<file path="src/rtl/sync_adder_arb_pkg.sv">
// Shared types and defaults for the sync_adder_arb slice.
// State encoding is kept as plain constants for compatibility with older tools.
package sync_adder_arb_pkg;

   localparam int unsigned ARB_DATA_WIDTH = 32;
   localparam int unsigned ARB_NUM_REQ    = 4;

   typedef logic [1:0] arb_state_t;

   localparam arb_state_t IDLE = 2'd0;
   localparam arb_state_t CALC = 2'd1;
   localparam arb_state_t RESP = 2'd2;

endpackage

</file>
<file path="src/rtl/rr_arbiter.sv">
// Combinational arbiter: one-hot grant plus encoded index, searching upward from ptr.
// SYNC_ADDER_ARB_FIXED_PRIO_EN selects fixed lowest-index priority and ignores ptr.
module rr_arbiter #(
   parameter int unsigned NUM_REQ = 4,
   parameter int unsigned ID_W    = 2
) (
   input  logic [NUM_REQ-1:0] req,
   input  logic [ID_W-1:0]    ptr,
   input  logic               en,
   output logic [NUM_REQ-1:0] gnt,
   output logic [ID_W-1:0]    gnt_idx
);

   int unsigned     k;
   logic [ID_W-1:0] kidx;
   logic            found;

`ifdef SYNC_ADDER_ARB_FIXED_PRIO_EN
   logic unused_ptr;
   assign unused_ptr = ^ptr;
`endif

   always_comb begin
      gnt     = '0;
      gnt_idx = '0;
      found   = 1'b0;
      k       = 0;
      kidx    = '0;
      for (int unsigned i = 0; i < NUM_REQ; i++) begin
`ifdef SYNC_ADDER_ARB_FIXED_PRIO_EN
         k = i;
`else
         k = (32'(ptr) + i) % NUM_REQ;
`endif
         kidx = ID_W'(k);
         if (en && !found && req[kidx]) begin
            gnt[kidx] = 1'b1;
            gnt_idx   = kidx;
            found     = 1'b1;
         end
      end
   end

endmodule

</file>
<file path="src/rtl/sync_adder.sv">
// Registered (DATA_WIDTH+1)-bit adder with synchronous reset; carry lands in the MSB.
module sync_adder #(
   parameter int unsigned WIDTH = 32
) (
   input  logic             clk,
   input  logic             rst,
   input  logic [WIDTH-1:0] a,
   input  logic [WIDTH-1:0] b,
   output logic [WIDTH:0]   sum
);

   always_ff @(posedge clk) begin
      if (rst) begin
         sum <= '0;
      end else begin
         sum <= {1'b0, a} + {1'b0, b};
      end
   end

endmodule

</file>
<file path="src/rtl/sync_adder_arb.sv">
// Shares one sync_adder between NUM_REQ requesters: IDLE grants, CALC adds, RESP holds result.
// Define SYNC_ADDER_ARB_FIXED_PRIO_EN for fixed priority instead of round-robin.
module sync_adder_arb
   import sync_adder_arb_pkg::*;
#(
   parameter int unsigned DATA_WIDTH = ARB_DATA_WIDTH,
   parameter int unsigned NUM_REQ    = ARB_NUM_REQ,
   parameter int unsigned ID_W       = $clog2(NUM_REQ)
) (
   input  logic                          clk,
   input  logic                          rst,
   input  logic [NUM_REQ-1:0]            req_valid,
   output logic [NUM_REQ-1:0]            req_ready,
   input  logic [NUM_REQ*DATA_WIDTH-1:0] req_a,
   input  logic [NUM_REQ*DATA_WIDTH-1:0] req_b,
   output logic                          rsp_valid,
   input  logic                          rsp_ready,
   output logic [ID_W-1:0]               rsp_id,
   output logic [DATA_WIDTH:0]           rsp_sum,
   output logic                          busy
);

   arb_state_t            state_q, state_d;
   logic [DATA_WIDTH-1:0] a_q, b_q;
   logic [ID_W-1:0]       tag_q;
   logic [ID_W-1:0]       ptr;
   logic [NUM_REQ-1:0]    gnt;
   logic [ID_W-1:0]       gnt_idx;
   logic [DATA_WIDTH:0]   sum;
   logic                  arb_en;
   logic                  accept;

   // Reset masks grants so req_ready reads 0 while rst is held.
   assign arb_en = (state_q == IDLE) && !rst;

   rr_arbiter #(
      .NUM_REQ (NUM_REQ),
      .ID_W    (ID_W)
   ) u_arb (
      .req     (req_valid),
      .ptr     (ptr),
      .en      (arb_en),
      .gnt     (gnt),
      .gnt_idx (gnt_idx)
   );

   assign req_ready = gnt;
   assign accept    = |gnt;

   always_comb begin
      state_d = state_q;
      case (state_q)
         IDLE:    if (accept) state_d = CALC;
         CALC:    state_d = RESP;
         RESP:    if (rsp_ready) state_d = IDLE;
         default: state_d = IDLE;
      endcase
   end

   always_ff @(posedge clk or posedge rst) begin
      if (rst) begin
         state_q <= IDLE;
         a_q     <= '0;
         b_q     <= '0;
         tag_q   <= '0;
      end else begin
         state_q <= state_d;
         if (accept) begin
            a_q   <= req_a[gnt_idx*DATA_WIDTH +: DATA_WIDTH];
            b_q   <= req_b[gnt_idx*DATA_WIDTH +: DATA_WIDTH];
            tag_q <= gnt_idx;
         end
      end
   end

`ifdef SYNC_ADDER_ARB_FIXED_PRIO_EN
   assign ptr = '0;
`else
   logic [ID_W-1:0] ptr_q;

   always_ff @(posedge clk or posedge rst) begin
      if (rst) begin
         ptr_q <= '0;
      end else if (state_q == RESP && rsp_ready) begin
         ptr_q <= (tag_q == ID_W'(NUM_REQ - 1)) ? '0 : tag_q + 1'b1;
      end
   end

   assign ptr = ptr_q;
`endif

   // Operands stay held through RESP, so the adder keeps re-registering the same sum.
   sync_adder #(
      .WIDTH (DATA_WIDTH)
   ) u_add (
      .clk (clk),
      .rst (rst),
      .a   (a_q),
      .b   (b_q),
      .sum (sum)
   );

   assign busy      = (state_q != IDLE);
   assign rsp_valid = (state_q == RESP);
   assign rsp_id    = tag_q;
   assign rsp_sum   = rsp_valid ? sum : '0;

endmodule
</file>
<file path="config.mk">
export PLATFORM = ihp-sg13g2
export DESIGN_NAME = sync_adder_arb
export DESIGN_NICKNAME = d
export VERILOG_FILES = /design/src/rtl/sync_adder_arb_pkg.sv /design/src/rtl/rr_arbiter.sv /design/src/rtl/sync_adder.sv /design/src/rtl/sync_adder_arb.sv
export SDC_FILE = /design/constraint.sdc
export NUM_CORES = 1
export LEC_CHECK = 0
export ABC_AREA = 0
export BUFFER_PORTS_ARGS = -buffer_cell sg13g2_buf_2
export CORE_MARGIN = 22
export CORE_UTILIZATION = 30
export DETAILED_ROUTE_END_ITERATION = 7
export GPL_TIMING_DRIVEN = 1
export PLACE_DENSITY = 0.62
export SYNTH_ARGS = -nofsm -noshare
export SYNTH_HDL_FRONTEND = slang
export SYNTH_SLANG_ARGS = --single-unit
</file>
<file path="constraint.sdc">
create_clock -name clk -period 7.6 [get_ports clk]
set_input_delay 0.38 -clock clk [delete_from_list [all_inputs] [get_ports clk]]
set_output_delay 0.38 -clock clk [all_outputs]
set_load 0.01 [all_outputs]
</file>
==> flow_summary_export.csv, run 1 <==
group,metric,value,unit
run_status,status,"complete, but fails checks",
run_status,violations,"fanout limit",
critical_path,cp-end-kind,"register",
final_layout,final_nets,1602,
clock_tree,holdBufCountCts,0,
worst_hold_path,min_to,"u_add.sum[15]$_SDFF_PP0_",
placed_design,place_area,16800,sq um
sta,hold_viol_final,0,
detailed_routing,initialDrtViolationCount,321,
critical_path,r2r_cells,16,
critical_path,cp.required,7.77,ns
clock_tree,clock-root-buffer,"buf_8",
clock_tree,clock_path_buffers,2,
final_layout,final_area,17600,sq um
critical_path,criticalPathCategory,"reg -> reg",
global_route,grt.total_usage,7.66,%
sta,slew_violations,0,
global_route,grt_overflow,0,
clock_tree,cts_tree,"done",
global_route,grt_pass1_wl,58.2,mm
pwr,power.leakage,1830,nW
critical_path,max_stage_delay,0.43,ns
floorplan,dieArea,67500,sq um
yosys,synth_area_leaders,"dfrbpq_1, a21oi_1, and2_1",
critical_path,cp_common_cell,"buf_1",
critical_path,crit_family,"buffers and inverters",
floorplan,pin_count,304,
clock_tree,numCtsBuffers,17,
clock_tree,clk_latency,0.31,ns
yosys,syn_avg_cell_area,14.2,sq um
yosys,yosys.area.top_type,"dfrbpq_1",
critical_path,slowest_stage,"a21oi_1",
clock_tree,cts_resized,0,
yosys,yosys_warnings,1,
sta,tns,0,ns
yosys,synth.distinct_cells,35,
critical_path,crit_cells,16,
critical_path,reg2reg_from,"ptr[0]$_DFFE_PP0P_",
global_route,metal3_usage,13.7,%
placed_design,gp_congestion,0.623,
sta,rsz0062_at_grt,"no",
worst_hold_path,worstHoldPathType,"in -> reg",
yosys,synthesis.area,14000,sq um
final_layout,fillCellCount,2994,
global_route,metal4_usage,0.0384,%
detailed_routing,num_vias,7550,
floorplan,initial_core_util,30.6,%
yosys,yosysMostFrequentCell,"a21oi_1",
critical_path,cp_max_fo,8,
detailed_routing,first_pass_iters,4,
yosys,seq_area_frac_synth,36.1,%
global_route,grt_pass1_vias,8072,
final_layout,final-seq-area,5050,sq um
final_layout,diodes,0,
global_route,grtUsagemetal2,17.2,%
floorplan,tapCellCount,0,
detailed_routing,wl,39.6,mm
final_layout,layout-drive-gt1-share,24.4,%
worst_hold_path,min_from,"rst",
pwr,peakVddDrop,3.74,mV
critical_path,cp_data_arrival_time,3.36,ns
global_route,grt_max_degree,17,
sta,max-slew-margin-rel,78.9,%
yosys,syn_inst,985,
critical_path,worst-path-buf-inv,6,
final_layout,multiInputGateArea,8010,sq um
yosys,synth_seq_cells,103,
floorplan,fp.coreArea,45600,sq um
sta,finalCritPeriodShare,42.0,%
clock_tree,cts.clk_slew.worst_paths,0.03,ns
detailed_routing,wire_per_inst,29.4,um
final_layout,post-route-util,38.7,%
worst_hold_path,hold_depth,2,
critical_path,r2r_end,"b_q[23]$_DFFE_PP0P_",
floorplan,die-height,260,um
pwr,p_per_area,199,nW/um^2
global_route,antenna_found_initial,0,
critical_path,cp-start-kind,"register",
clock_tree,cts.sinks,103,
yosys,synthFlopType,"dfrbpq_1",
sta,drv_fanout,1,
global_route,top_usage_layer,"Metal2",
clock_tree,cts_setup_buffers,0,
sta,min_period,3.19,ns
sta,setup_ws,4.41,ns
yosys,yosys.area.top_type_share,36.1,%
critical_path,worstPathCellList,"buf_1 -> nand2b_1 -> nand2_1 -> mux2_1 -> nor3_1 -> a221oi_1 -> a21oi_1 -> buf_1 -> buf_1 -> buf_1 -> buf_1 -> buf_1 -> and2_1 -> a21oi_1 -> a21o_1 -> o21ai_1",
detailed_routing,ant_nets,0,
flow_run,max_cap_viol_count,0,
floorplan,die_width,260,um
yosys,synth_common_cells,"a21oi_1, and2_1, dfrbpq_1",
placed_design,port_buffers,303,
placed_design,dp_slack,4.22,ns
sta,fmax,314,MHz
final_layout,synthToLayoutAreaGrowth,26.3,%
clock_tree,h-tree-depth,4,
detailed_routing,viasPerCell,5.61,
placed_design,place_hpwl,34.0,mm
floorplan,rows,56,
sta,clock-skew-final,0.0128,ns
critical_path,regToRegSetupSlack,4.41,ns
detailed_routing,drc,0,
sta,max_slew.worst_pin.slew,0.529,ns
sta,setup_viol,0,
-- flip-flops by register name (all words and copies together) (netlist names) --
register / cells
state_q: 2
a_q: 32
b_q: 32
rsp_id: 2
u_add.sum: 33
ptr: 2
-- cell type report --
class	instances	area share, %
clock inverters	9	0.278
repair buffers	392	19.2
flip-flops and latches	103	28.6
clock buffers	17	4.25
multi-input cells	765	45.4
inverters	27	0.833
tie cells	33	1.36
-- placed cells by master, fill, tap and decap left out, types with 33 or more instances in the layout --
master,synthesis,final
nor2_1,60,60
a21o_1,43,43
dfrbpq_1,103,103
buf_2,23,303
nand2_1,86,86
o21ai_1,93,93
and2_1,123,123
tiehi,1,33
inv_1,27,36
xnor2_1,50,50
buf_1,59,89
a21oi_1,163,163
-- metrics by stage --
step	power (W)	hold WS, ns	instances
detailed placement	0.00305	0.293	1320
floorplan	0.00263	0.265	1017
finish	0.00351	0.257	1346
global route	0.00379	0.232	1346
global placement	0.00303	0.283	1320
CTS	0.00355	0.217	1346
-- kinds of logic (layout without fill, tap and decap cells) --
logic type,count (synthesis),count (layout),synth area share (%)
compound gates,323,323,22.8
xor+xnor,57,57,5.92
buf+inv,116,445,6.47
flops,103,103,36.1
mux,47,47,8.25
other cells,1,33,0.0520
simple gates,338,338,20.4
-- per-layer routing --
layer / wire length (um) / vias to the layer above
Metal1: - / 4137
Metal2: 19500 / 3331
Metal3: 19600 / 82
Metal4: 463 / 0
Metal5: 0 / -
-- power by group --
group | total [W] | switching, W | internal [W]
registers | 0.00132 | 0.000193 | 0.00113
logic | 0.00171 | 0.000896 | 0.000811
clock network | 0.000487 | 0.000166 | 0.000319
-- how the worst max path moves through the flow --
| stage | start | endpoint | slack, ns |
|---|---|---|---|
| after detailed placement | rst | a_q[20]$_DFFE_PP0P_ | 4.22 |
| final | ptr[0]$_DFFE_PP0P_ | b_q[23]$_DFFE_PP0P_ | 4.41 |
| after global routing | ptr[0]$_DFFE_PP0P_ | b_q[30]$_DFFE_PP0P_ | 4.09 |
| after floorplan | rst | b_q[12]$_DFFE_PP0P_ | 4.46 |
| after CTS | ptr[1]$_DFFE_PP0P_ | a_q[20]$_DFFE_PP0P_ | 4.34 |
| after global placement | rst | a_q[18]$_DFFE_PP0P_ | 4.32 |
No activity file was read; power rests on OpenSTA's default activity.
==> run 2, diff against run 1 <==
==> constraint.sdc (replaced) <==
create_clock -name clk -period 3 [get_ports clk]
set_input_delay 0.15 -clock clk [delete_from_list [all_inputs] [get_ports clk]]
set_output_delay 0.15 -clock clk [all_outputs]
set_load 0.01 [all_outputs]
==> run 2 against run 1 <==
The run still ends with fanout limit unresolved. Non-clock buffer count is 10 higher. Worst setup slack worse by 3.8 ns. Power grew to 2.6 times the previous value. Clock-buffer cell count stayed put. Highest routed layer unchanged.
==> flow_summary_export.csv, run 2 (synthesis gave the netlist of run 1 again) <==
group,metric,value,unit
run_status,status,"complete, but fails checks",
run_status,violations,"fanout limit",
detailed_routing,initialDrtViolationCount,348,
final_layout,synthToLayoutAreaGrowth,27.0,%
clock_tree,cts.sinks,103,
critical_path,worstPathCellList,"buf_1 -> nand2b_1 -> nand2_1 -> mux2_1 -> nor3_1 -> mux2_1 -> nand2_1 -> o21ai_1 -> buf_1 -> buf_1 -> buf_1 -> buf_1 -> a21oi_1 -> a21o_1 -> o21ai_1",
global_route,grt_pass1_vias,8156,
final_layout,final_area,17700,sq um
clock_tree,clk_latency,0.31,ns
placed_design,port_buffers,303,
floorplan,rows,56,
final_layout,largestRegisters,"u_add.sum: 33 flops, a_q: 32 flops, b_q: 32 flops",
placed_design,place_area,16900,sq um
final_layout,layout_commonest_cell,"buf_2",
final_layout,final_nets,1612,
floorplan,pin_count,304,
global_route,grt_overflow,0,
detailed_routing,first_pass_iters,6,
sta,tns,0,ns
clock_tree,cts_resized,0,
critical_path,cp_data_arrival_time,2.59,ns
critical_path,cp-start-kind,"register",
floorplan,initial_core_util,30.6,%
global_route,grt.total_usage,7.78,%
final_layout,fin_cells,1356,
sta,setup_ws,0.584,ns
critical_path,startpoint,"ptr[0]$_DFFE_PP0P_",
detailed_routing,wl,40.3,mm
worst_hold_path,min_from,"rsp_ready",
critical_path,cp.required,3.17,ns
final_layout,layout_common_cells,"buf_2, a21oi_1, and2_1",
floorplan,die-height,260,um
clock_tree,cts.clk_slew.worst_paths,0.03,ns
clock_tree,h-tree-depth,4,
pwr,peakVddDrop,10.0,mV
clock_tree,clock-root-buffer,"buf_8",
detailed_routing,drc,0,
critical_path,slowest_stage,"buf_1",
placed_design,dpl.cell_count,1330,
global_route,grt_max_degree,17,
sta,rsz0062_at_grt,"no",
critical_path,reg2reg_from,"ptr[0]$_DFFE_PP0P_",
final_layout,fillCellCount,2990,
flow_run,max_cap_viol_count,0,
placed_design,gp_congestion,0.620,
critical_path,cp_common_cell,"buf_1",
clock_tree,cts_tree,"done",
detailed_routing,ant_nets,0,
critical_path,criticalPathCategory,"reg -> reg",
sta,min_period,2.42,ns
worst_hold_path,worstHoldPathType,"in -> reg",
critical_path,cp_max_fo,8,
sta,clock-skew-final,0.0122,ns
final_layout,top_register,"u_add.sum",
final_layout,diodes,0,
critical_path,max_stage_delay,0.26,ns
clock_tree,numCtsBuffers,17,
detailed_routing,num_vias,7692,
placed_design,place_hpwl,34.7,mm
sta,slew_violations,0,
critical_path,cp-end-kind,"register",
sta,setup_viol,0,
placed_design,dp_slack,0.599,ns
clock_tree,cts_setup_buffers,0,
floorplan,fp.coreArea,45600,sq um
final_layout,largest_register_ffs,33,
sta,hold_viol_final,0,
detailed_routing,wire_per_inst,29.7,um
clock_tree,clock_path_buffers,2,
sta,max-slew-margin-rel,69.9,%
sta,fmax,414,MHz
floorplan,dieArea,67500,sq um
global_route,antenna_found_initial,0,
sta,drv_fanout,1,
pwr,power.leakage,1830,nW
sta,finalCritPeriodShare,80.5,%
final_layout,layout-drive-gt1-share,24.6,%
pwr,p_per_area,507,nW/um^2
global_route,grt_pass1_wl,59.2,mm
detailed_routing,viasPerCell,5.67,
sta,max_slew.worst_pin.slew,0.754,ns
floorplan,die_width,260,um
clock_tree,holdBufCountCts,0,
floorplan,tapCellCount,0,
==> run 2: metal layers <==
metal	track usage (%)	wire length (um)	vias to the layer above
Metal5	0	0	-
Metal4	0.0703	529	0
Metal1	-	-	4163
Metal3	13.8	20000	109
Metal2	17.6	19700	3420
==> run 2: final cells by class <==
type	instances	area [sq um]	share of cell area, %
Clock buffer	17	749	4.23
Clock inverter	9	49.0	0.276
Inverter	27	147	0.829
Multi-Input combinational cell	765	8010	45.2
Sequential cell	103	5050	28.5
Tie cell	33	240	1.35
Timing Repair Buffer	402	3490	19.7
==> run 2: final timing paths <==
kind	end	slack, ns	depth (start not counted)
worst min register to register	state_q[1]$_DFFE_PP0P_	0.30	1
worst max register to register	a_q[26]$_DFFE_PP0P_	0.58	15
worst max-delay path	a_q[26]$_DFFE_PP0P_	0.58	15
max in group asynchronous	a_q[4]$_DFFE_PP0P_	1.60	7
worst min-delay path	state_q[1]$_DFFE_PP0P_	0.04	3
min in group asynchronous	a_q[17]$_DFFE_PP0P_	0.37	3
==> run 2: critical path: cells and delay by family (launching register included) <==
| kind | cells | cell delay (ns) |
|---|---|---|
| buffers and inverters | 5 | 0.95 |
| and+or+nand+nor | 4 | 0.51 |
| AOI/OAI and AO/OA | 4 | 0.30 |
| muxes | 2 | 0.32 |
| DFF | 1 | 0.21 |
==> run 2: power by group <==
group          switching [W]  internal [W]
clock               0.000415      0.000808
combinational        0.00234       0.00209
sequential          0.000486       0.00285
total                0.00324       0.00576
==> run 2: per-stage QoR <==
step / power (W) / hold WS (ns) / util (%)
4_1_cts: 0.00907 / 0.0258 / 38.9
2_1_floorplan: 0.00666 / 0.265 / -
3_3_place_gp: 0.00774 / 0.278 / 37.1
6_report: 0.00900 / 0.0397 / 38.9
5_1_grt: 0.00969 / 0.0128 / 38.9
3_5_place_dp: 0.00781 / 0.290 / 37.1
==> run 3, diff against run 2 <==
--- a/config.mk
+++ b/config.mk
@@ -5,13 +5,13 @@
 export SDC_FILE = /design/constraint.sdc
 export NUM_CORES = 1
 export LEC_CHECK = 0
-export ABC_AREA = 0
+export ABC_AREA = 1
 export BUFFER_PORTS_ARGS = -buffer_cell sg13g2_buf_2
 export CORE_MARGIN = 22
 export CORE_UTILIZATION = 30
 export DETAILED_ROUTE_END_ITERATION = 7
 export GPL_TIMING_DRIVEN = 1
-export PLACE_DENSITY = 0.62
+export PLACE_DENSITY = 0.64
 export SYNTH_ARGS = -nofsm -noshare
 export SYNTH_HDL_FRONTEND = slang
 export SYNTH_SLANG_ARGS = --single-unit
==> constraint.sdc (replaced) <==
create_clock -name clk -period 2 [get_ports clk]
set_input_delay 0.1 -clock clk [delete_from_list [all_inputs] [get_ports clk]]
set_output_delay 0.1 -clock clk [all_outputs]
set_load 0.01 [all_outputs]
==> run 3 against run 2 <==
Core utilization up 7.7 points. First-iteration DRC count down 3.2%. Synthesized cell count rose by 9.9%. Sequential cell count is the same. Hold slack about the same. Worst setup slack worse by 0.98 ns. Routed wire length is 4.8% higher. Final area grew 18%. The flow finishes with violations (fanout limit, setup timing). Synthesized area down 2.8%.
==> flow_summary_export.csv, run 3 <==
group,metric,value,unit
sta,clock-skew-final,0.0158,ns
critical_path,cp_max_fo,3,
yosys,synth_seq_cells,103,
flow_run,max_cap_viol_count,0,
final_layout,fin_cells,1681,
detailed_routing,viasPerCell,5.22,
final_layout,final_nets,1931,
clock_tree,clk_latency,0.31,ns
placed_design,place_area,18300,sq um
global_route,grt_pass1_vias,8890,
yosys,syn_inst,1083,
floorplan,fp.coreArea,45000,sq um
final_layout,diodes,0,
yosys,synthFlopType,"dfrbpq_1",
detailed_routing,num_vias,8768,
yosys,syn_avg_cell_area,12.5,sq um
global_route,grt_pass1_wl,60.4,mm
yosys,seq_area_frac_synth,37.2,%
floorplan,tapCellCount,0,
clock_tree,numCtsBuffers,17,
sta,finalCritPeriodShare,120,%
sta,hold_viol_final,0,
floorplan,dieArea,65900,sq um
clock_tree,cts_tree,"done",
detailed_routing,initialDrtViolationCount,337,
clock_tree,cts.clk_slew.worst_paths,0.03,ns
final_layout,layout_common_cells,"buf_2, buf_1, nand2b_1",
yosys,yosys.area.top_type_share,37.2,%
placed_design,gp_congestion,0.620,
critical_path,criticalPathCategory,"reg -> reg",
final_layout,layout_commonest_cell,"buf_2",
final_layout,fillCellCount,2802,
sta,max-slew-margin-rel,89.2,%
sta,setup_ws,-0.397,ns
sta,min_period,2.40,ns
sta,whs,0.0393,ns
final_layout,final_area,21000,sq um
floorplan,pin_count,304,
clock_tree,h-tree-depth,4,
sta,tns,-6.05,ns
final_layout,largest_register_ffs,33,
sta,fmax,417,MHz
yosys,synth.distinct_cells,27,
clock_tree,clock-root-buffer,"buf_8",
critical_path,cp_common_cell,"buf_1",
run_status,status,"complete, but fails checks",
floorplan,rows,56,
sta,rsz0062_at_grt,"yes",
placed_design,dpl.cell_count,1571,
clock_tree,cts.sinks,103,
detailed_routing,drc,0,
yosys,synthesis.area,13600,sq um
final_layout,largestRegisters,"u_add.sum: 33 flops, a_q: 32 flops, b_q: 32 flops",
placed_design,port_buffers,303,
final_layout,layout-drive-gt1-share,33.3,%
sta,slew_violations,0,
run_status,violations,"fanout limit, setup timing",
final_layout,final-seq-area,5050,sq um
critical_path,cp.required,2.18,ns
global_route,antenna_found_initial,0,
placed_design,place_hpwl,35.0,mm
final_layout,multiInputGateArea,7860,sq um
floorplan,initial_core_util,30.2,%
yosys,yosys.area.top_type,"dfrbpq_1",
global_route,grt.total_usage,8.14,%
critical_path,slowest_stage,"dfrbpq_2",
detailed_routing,wl,42.2,mm
sta,drv_fanout,1,
sta,setup_viol,77,
global_route,grt_overflow,0,
detailed_routing,first_pass_iters,4,
detailed_routing,wire_per_inst,25.1,um
sta,max_slew.worst_pin.slew,0.271,ns
yosys,synth_area_leaders,"dfrbpq_1, nand2b_1, nand3_1",
yosys,yosys_warnings,1,
floorplan,die-height,257,um
yosys,synth_common_cells,"nand2b_1, nand2_1, dfrbpq_1",
critical_path,cp-start-kind,"register",
final_layout,synthToLayoutAreaGrowth,54.4,%
global_route,grt_max_degree,17,
worst_hold_path,worstHoldPathType,"in -> reg",
critical_path,max_stage_delay,0.20,ns
critical_path,cp-end-kind,"register",
final_layout,top_register,"u_add.sum",
yosys,yosysMostFrequentCell,"nand2b_1",
floorplan,die_width,257,um
critical_path,cp_data_arrival_time,2.58,ns
detailed_routing,ant_nets,0,
clock_tree,clock_path_buffers,2,
[run 3: cell count changes in the layout (fill, tap and decap cells not counted), sizes merged, moves of 14 or more]
cell / delta
nand3: +87
a21oi: -71
nand2: +63
xnor2: -49
a21o: -40
nor2b: +69
inv: +72
buf: +195
nand2b: +157
mux4: -15
o21ai: -26
nor2: +34
and2: -121
nor3: -14
[run 3: kinds of logic after synthesis]
family	Yosys count	share of synthesized area, %
and+or+nand+nor	595	37.6
AOI/OAI and AO/OA	189	13.2
buffers and inverters	157	7.20
DFF	103	37.2
muxes	25	3.35
xor gates and xnor gates	13	1.39
other	1	0.0534
[run 3: critical path, delay by kind of cell (launching register included)]
family / cells / cell delay, ns
buffers and inverters: 24 / 1.60
and+or+nand+nor: 5 / 0.32
DFF: 1 / 0.20
xor gates and xnor gates: 1 / 0.14
[run 3: worst paths after layout]
kind | from | endpoint | slack [ns] | depth (start not counted)
max in group asynchronous | rst | a_q[18]$_DFFE_PP0P_ | 0.96 | 5
max reg2reg | b_q[1]$_DFFE_PP0P_ | u_add.sum[3]$_SDFF_PP0_ | -0.40 | 30
min reg2reg | b_q[28]$_DFFE_PP0P_ | b_q[28]$_DFFE_PP0P_ | 0.31 | 2
max | b_q[1]$_DFFE_PP0P_ | u_add.sum[3]$_SDFF_PP0_ | -0.40 | 30
min | req_a[107] | a_q[11]$_DFFE_PP0P_ | 0.04 | 3
min in group asynchronous | rst | b_q[6]$_DFFE_PP0P_ | 0.52 | 3
[run 3: cell type report]
class                   count  area share [%]
inverters                  99            2.68
clock inverters             9           0.234
multi-input cells         822            37.5
flip-flops and latches    103            24.1
tie cells                  33            1.14
clock buffers              23            3.78
repair buffers            592            30.6
[run 3: timing repair]
action	4_1_cts	5_1_grt
gates resized for setup	47	136
pin swaps	13	35
hold buffers	0	1
gates cloned	0	0
hold endpoints to repair	0	1
setup buffers	60	32
endpoints found under the setup margin	77	86
[run 3: per-stage QoR]
| step | util (%) | worst slack, ns |
|---|---|---|
| after floorplan | - | -0.197 |
| after global placement | 40.6 | -0.237 |
| after detailed placement | 40.7 | -0.336 |
| after CTS | 44.1 | -0.268 |
| after global routing | 46.6 | -0.540 |
| final | 46.6 | -0.397 |
[run 3: layer usage]
| metal | global-route usage [%] | wire, um | vias up |
|---|---|---|---|
| Metal4 | 0.160 | 1130 | 0 |
| Metal3 | 13.7 | 18800 | 151 |
| Metal5 | 0 | 0 | - |
| Metal1 | - | - | 4723 |
| Metal2 | 19.3 | 22200 | 3894 |
Power of run 3 is not shown: default switching activity piles up to over one toggle a cycle in this logic, so the estimate is an artifact.
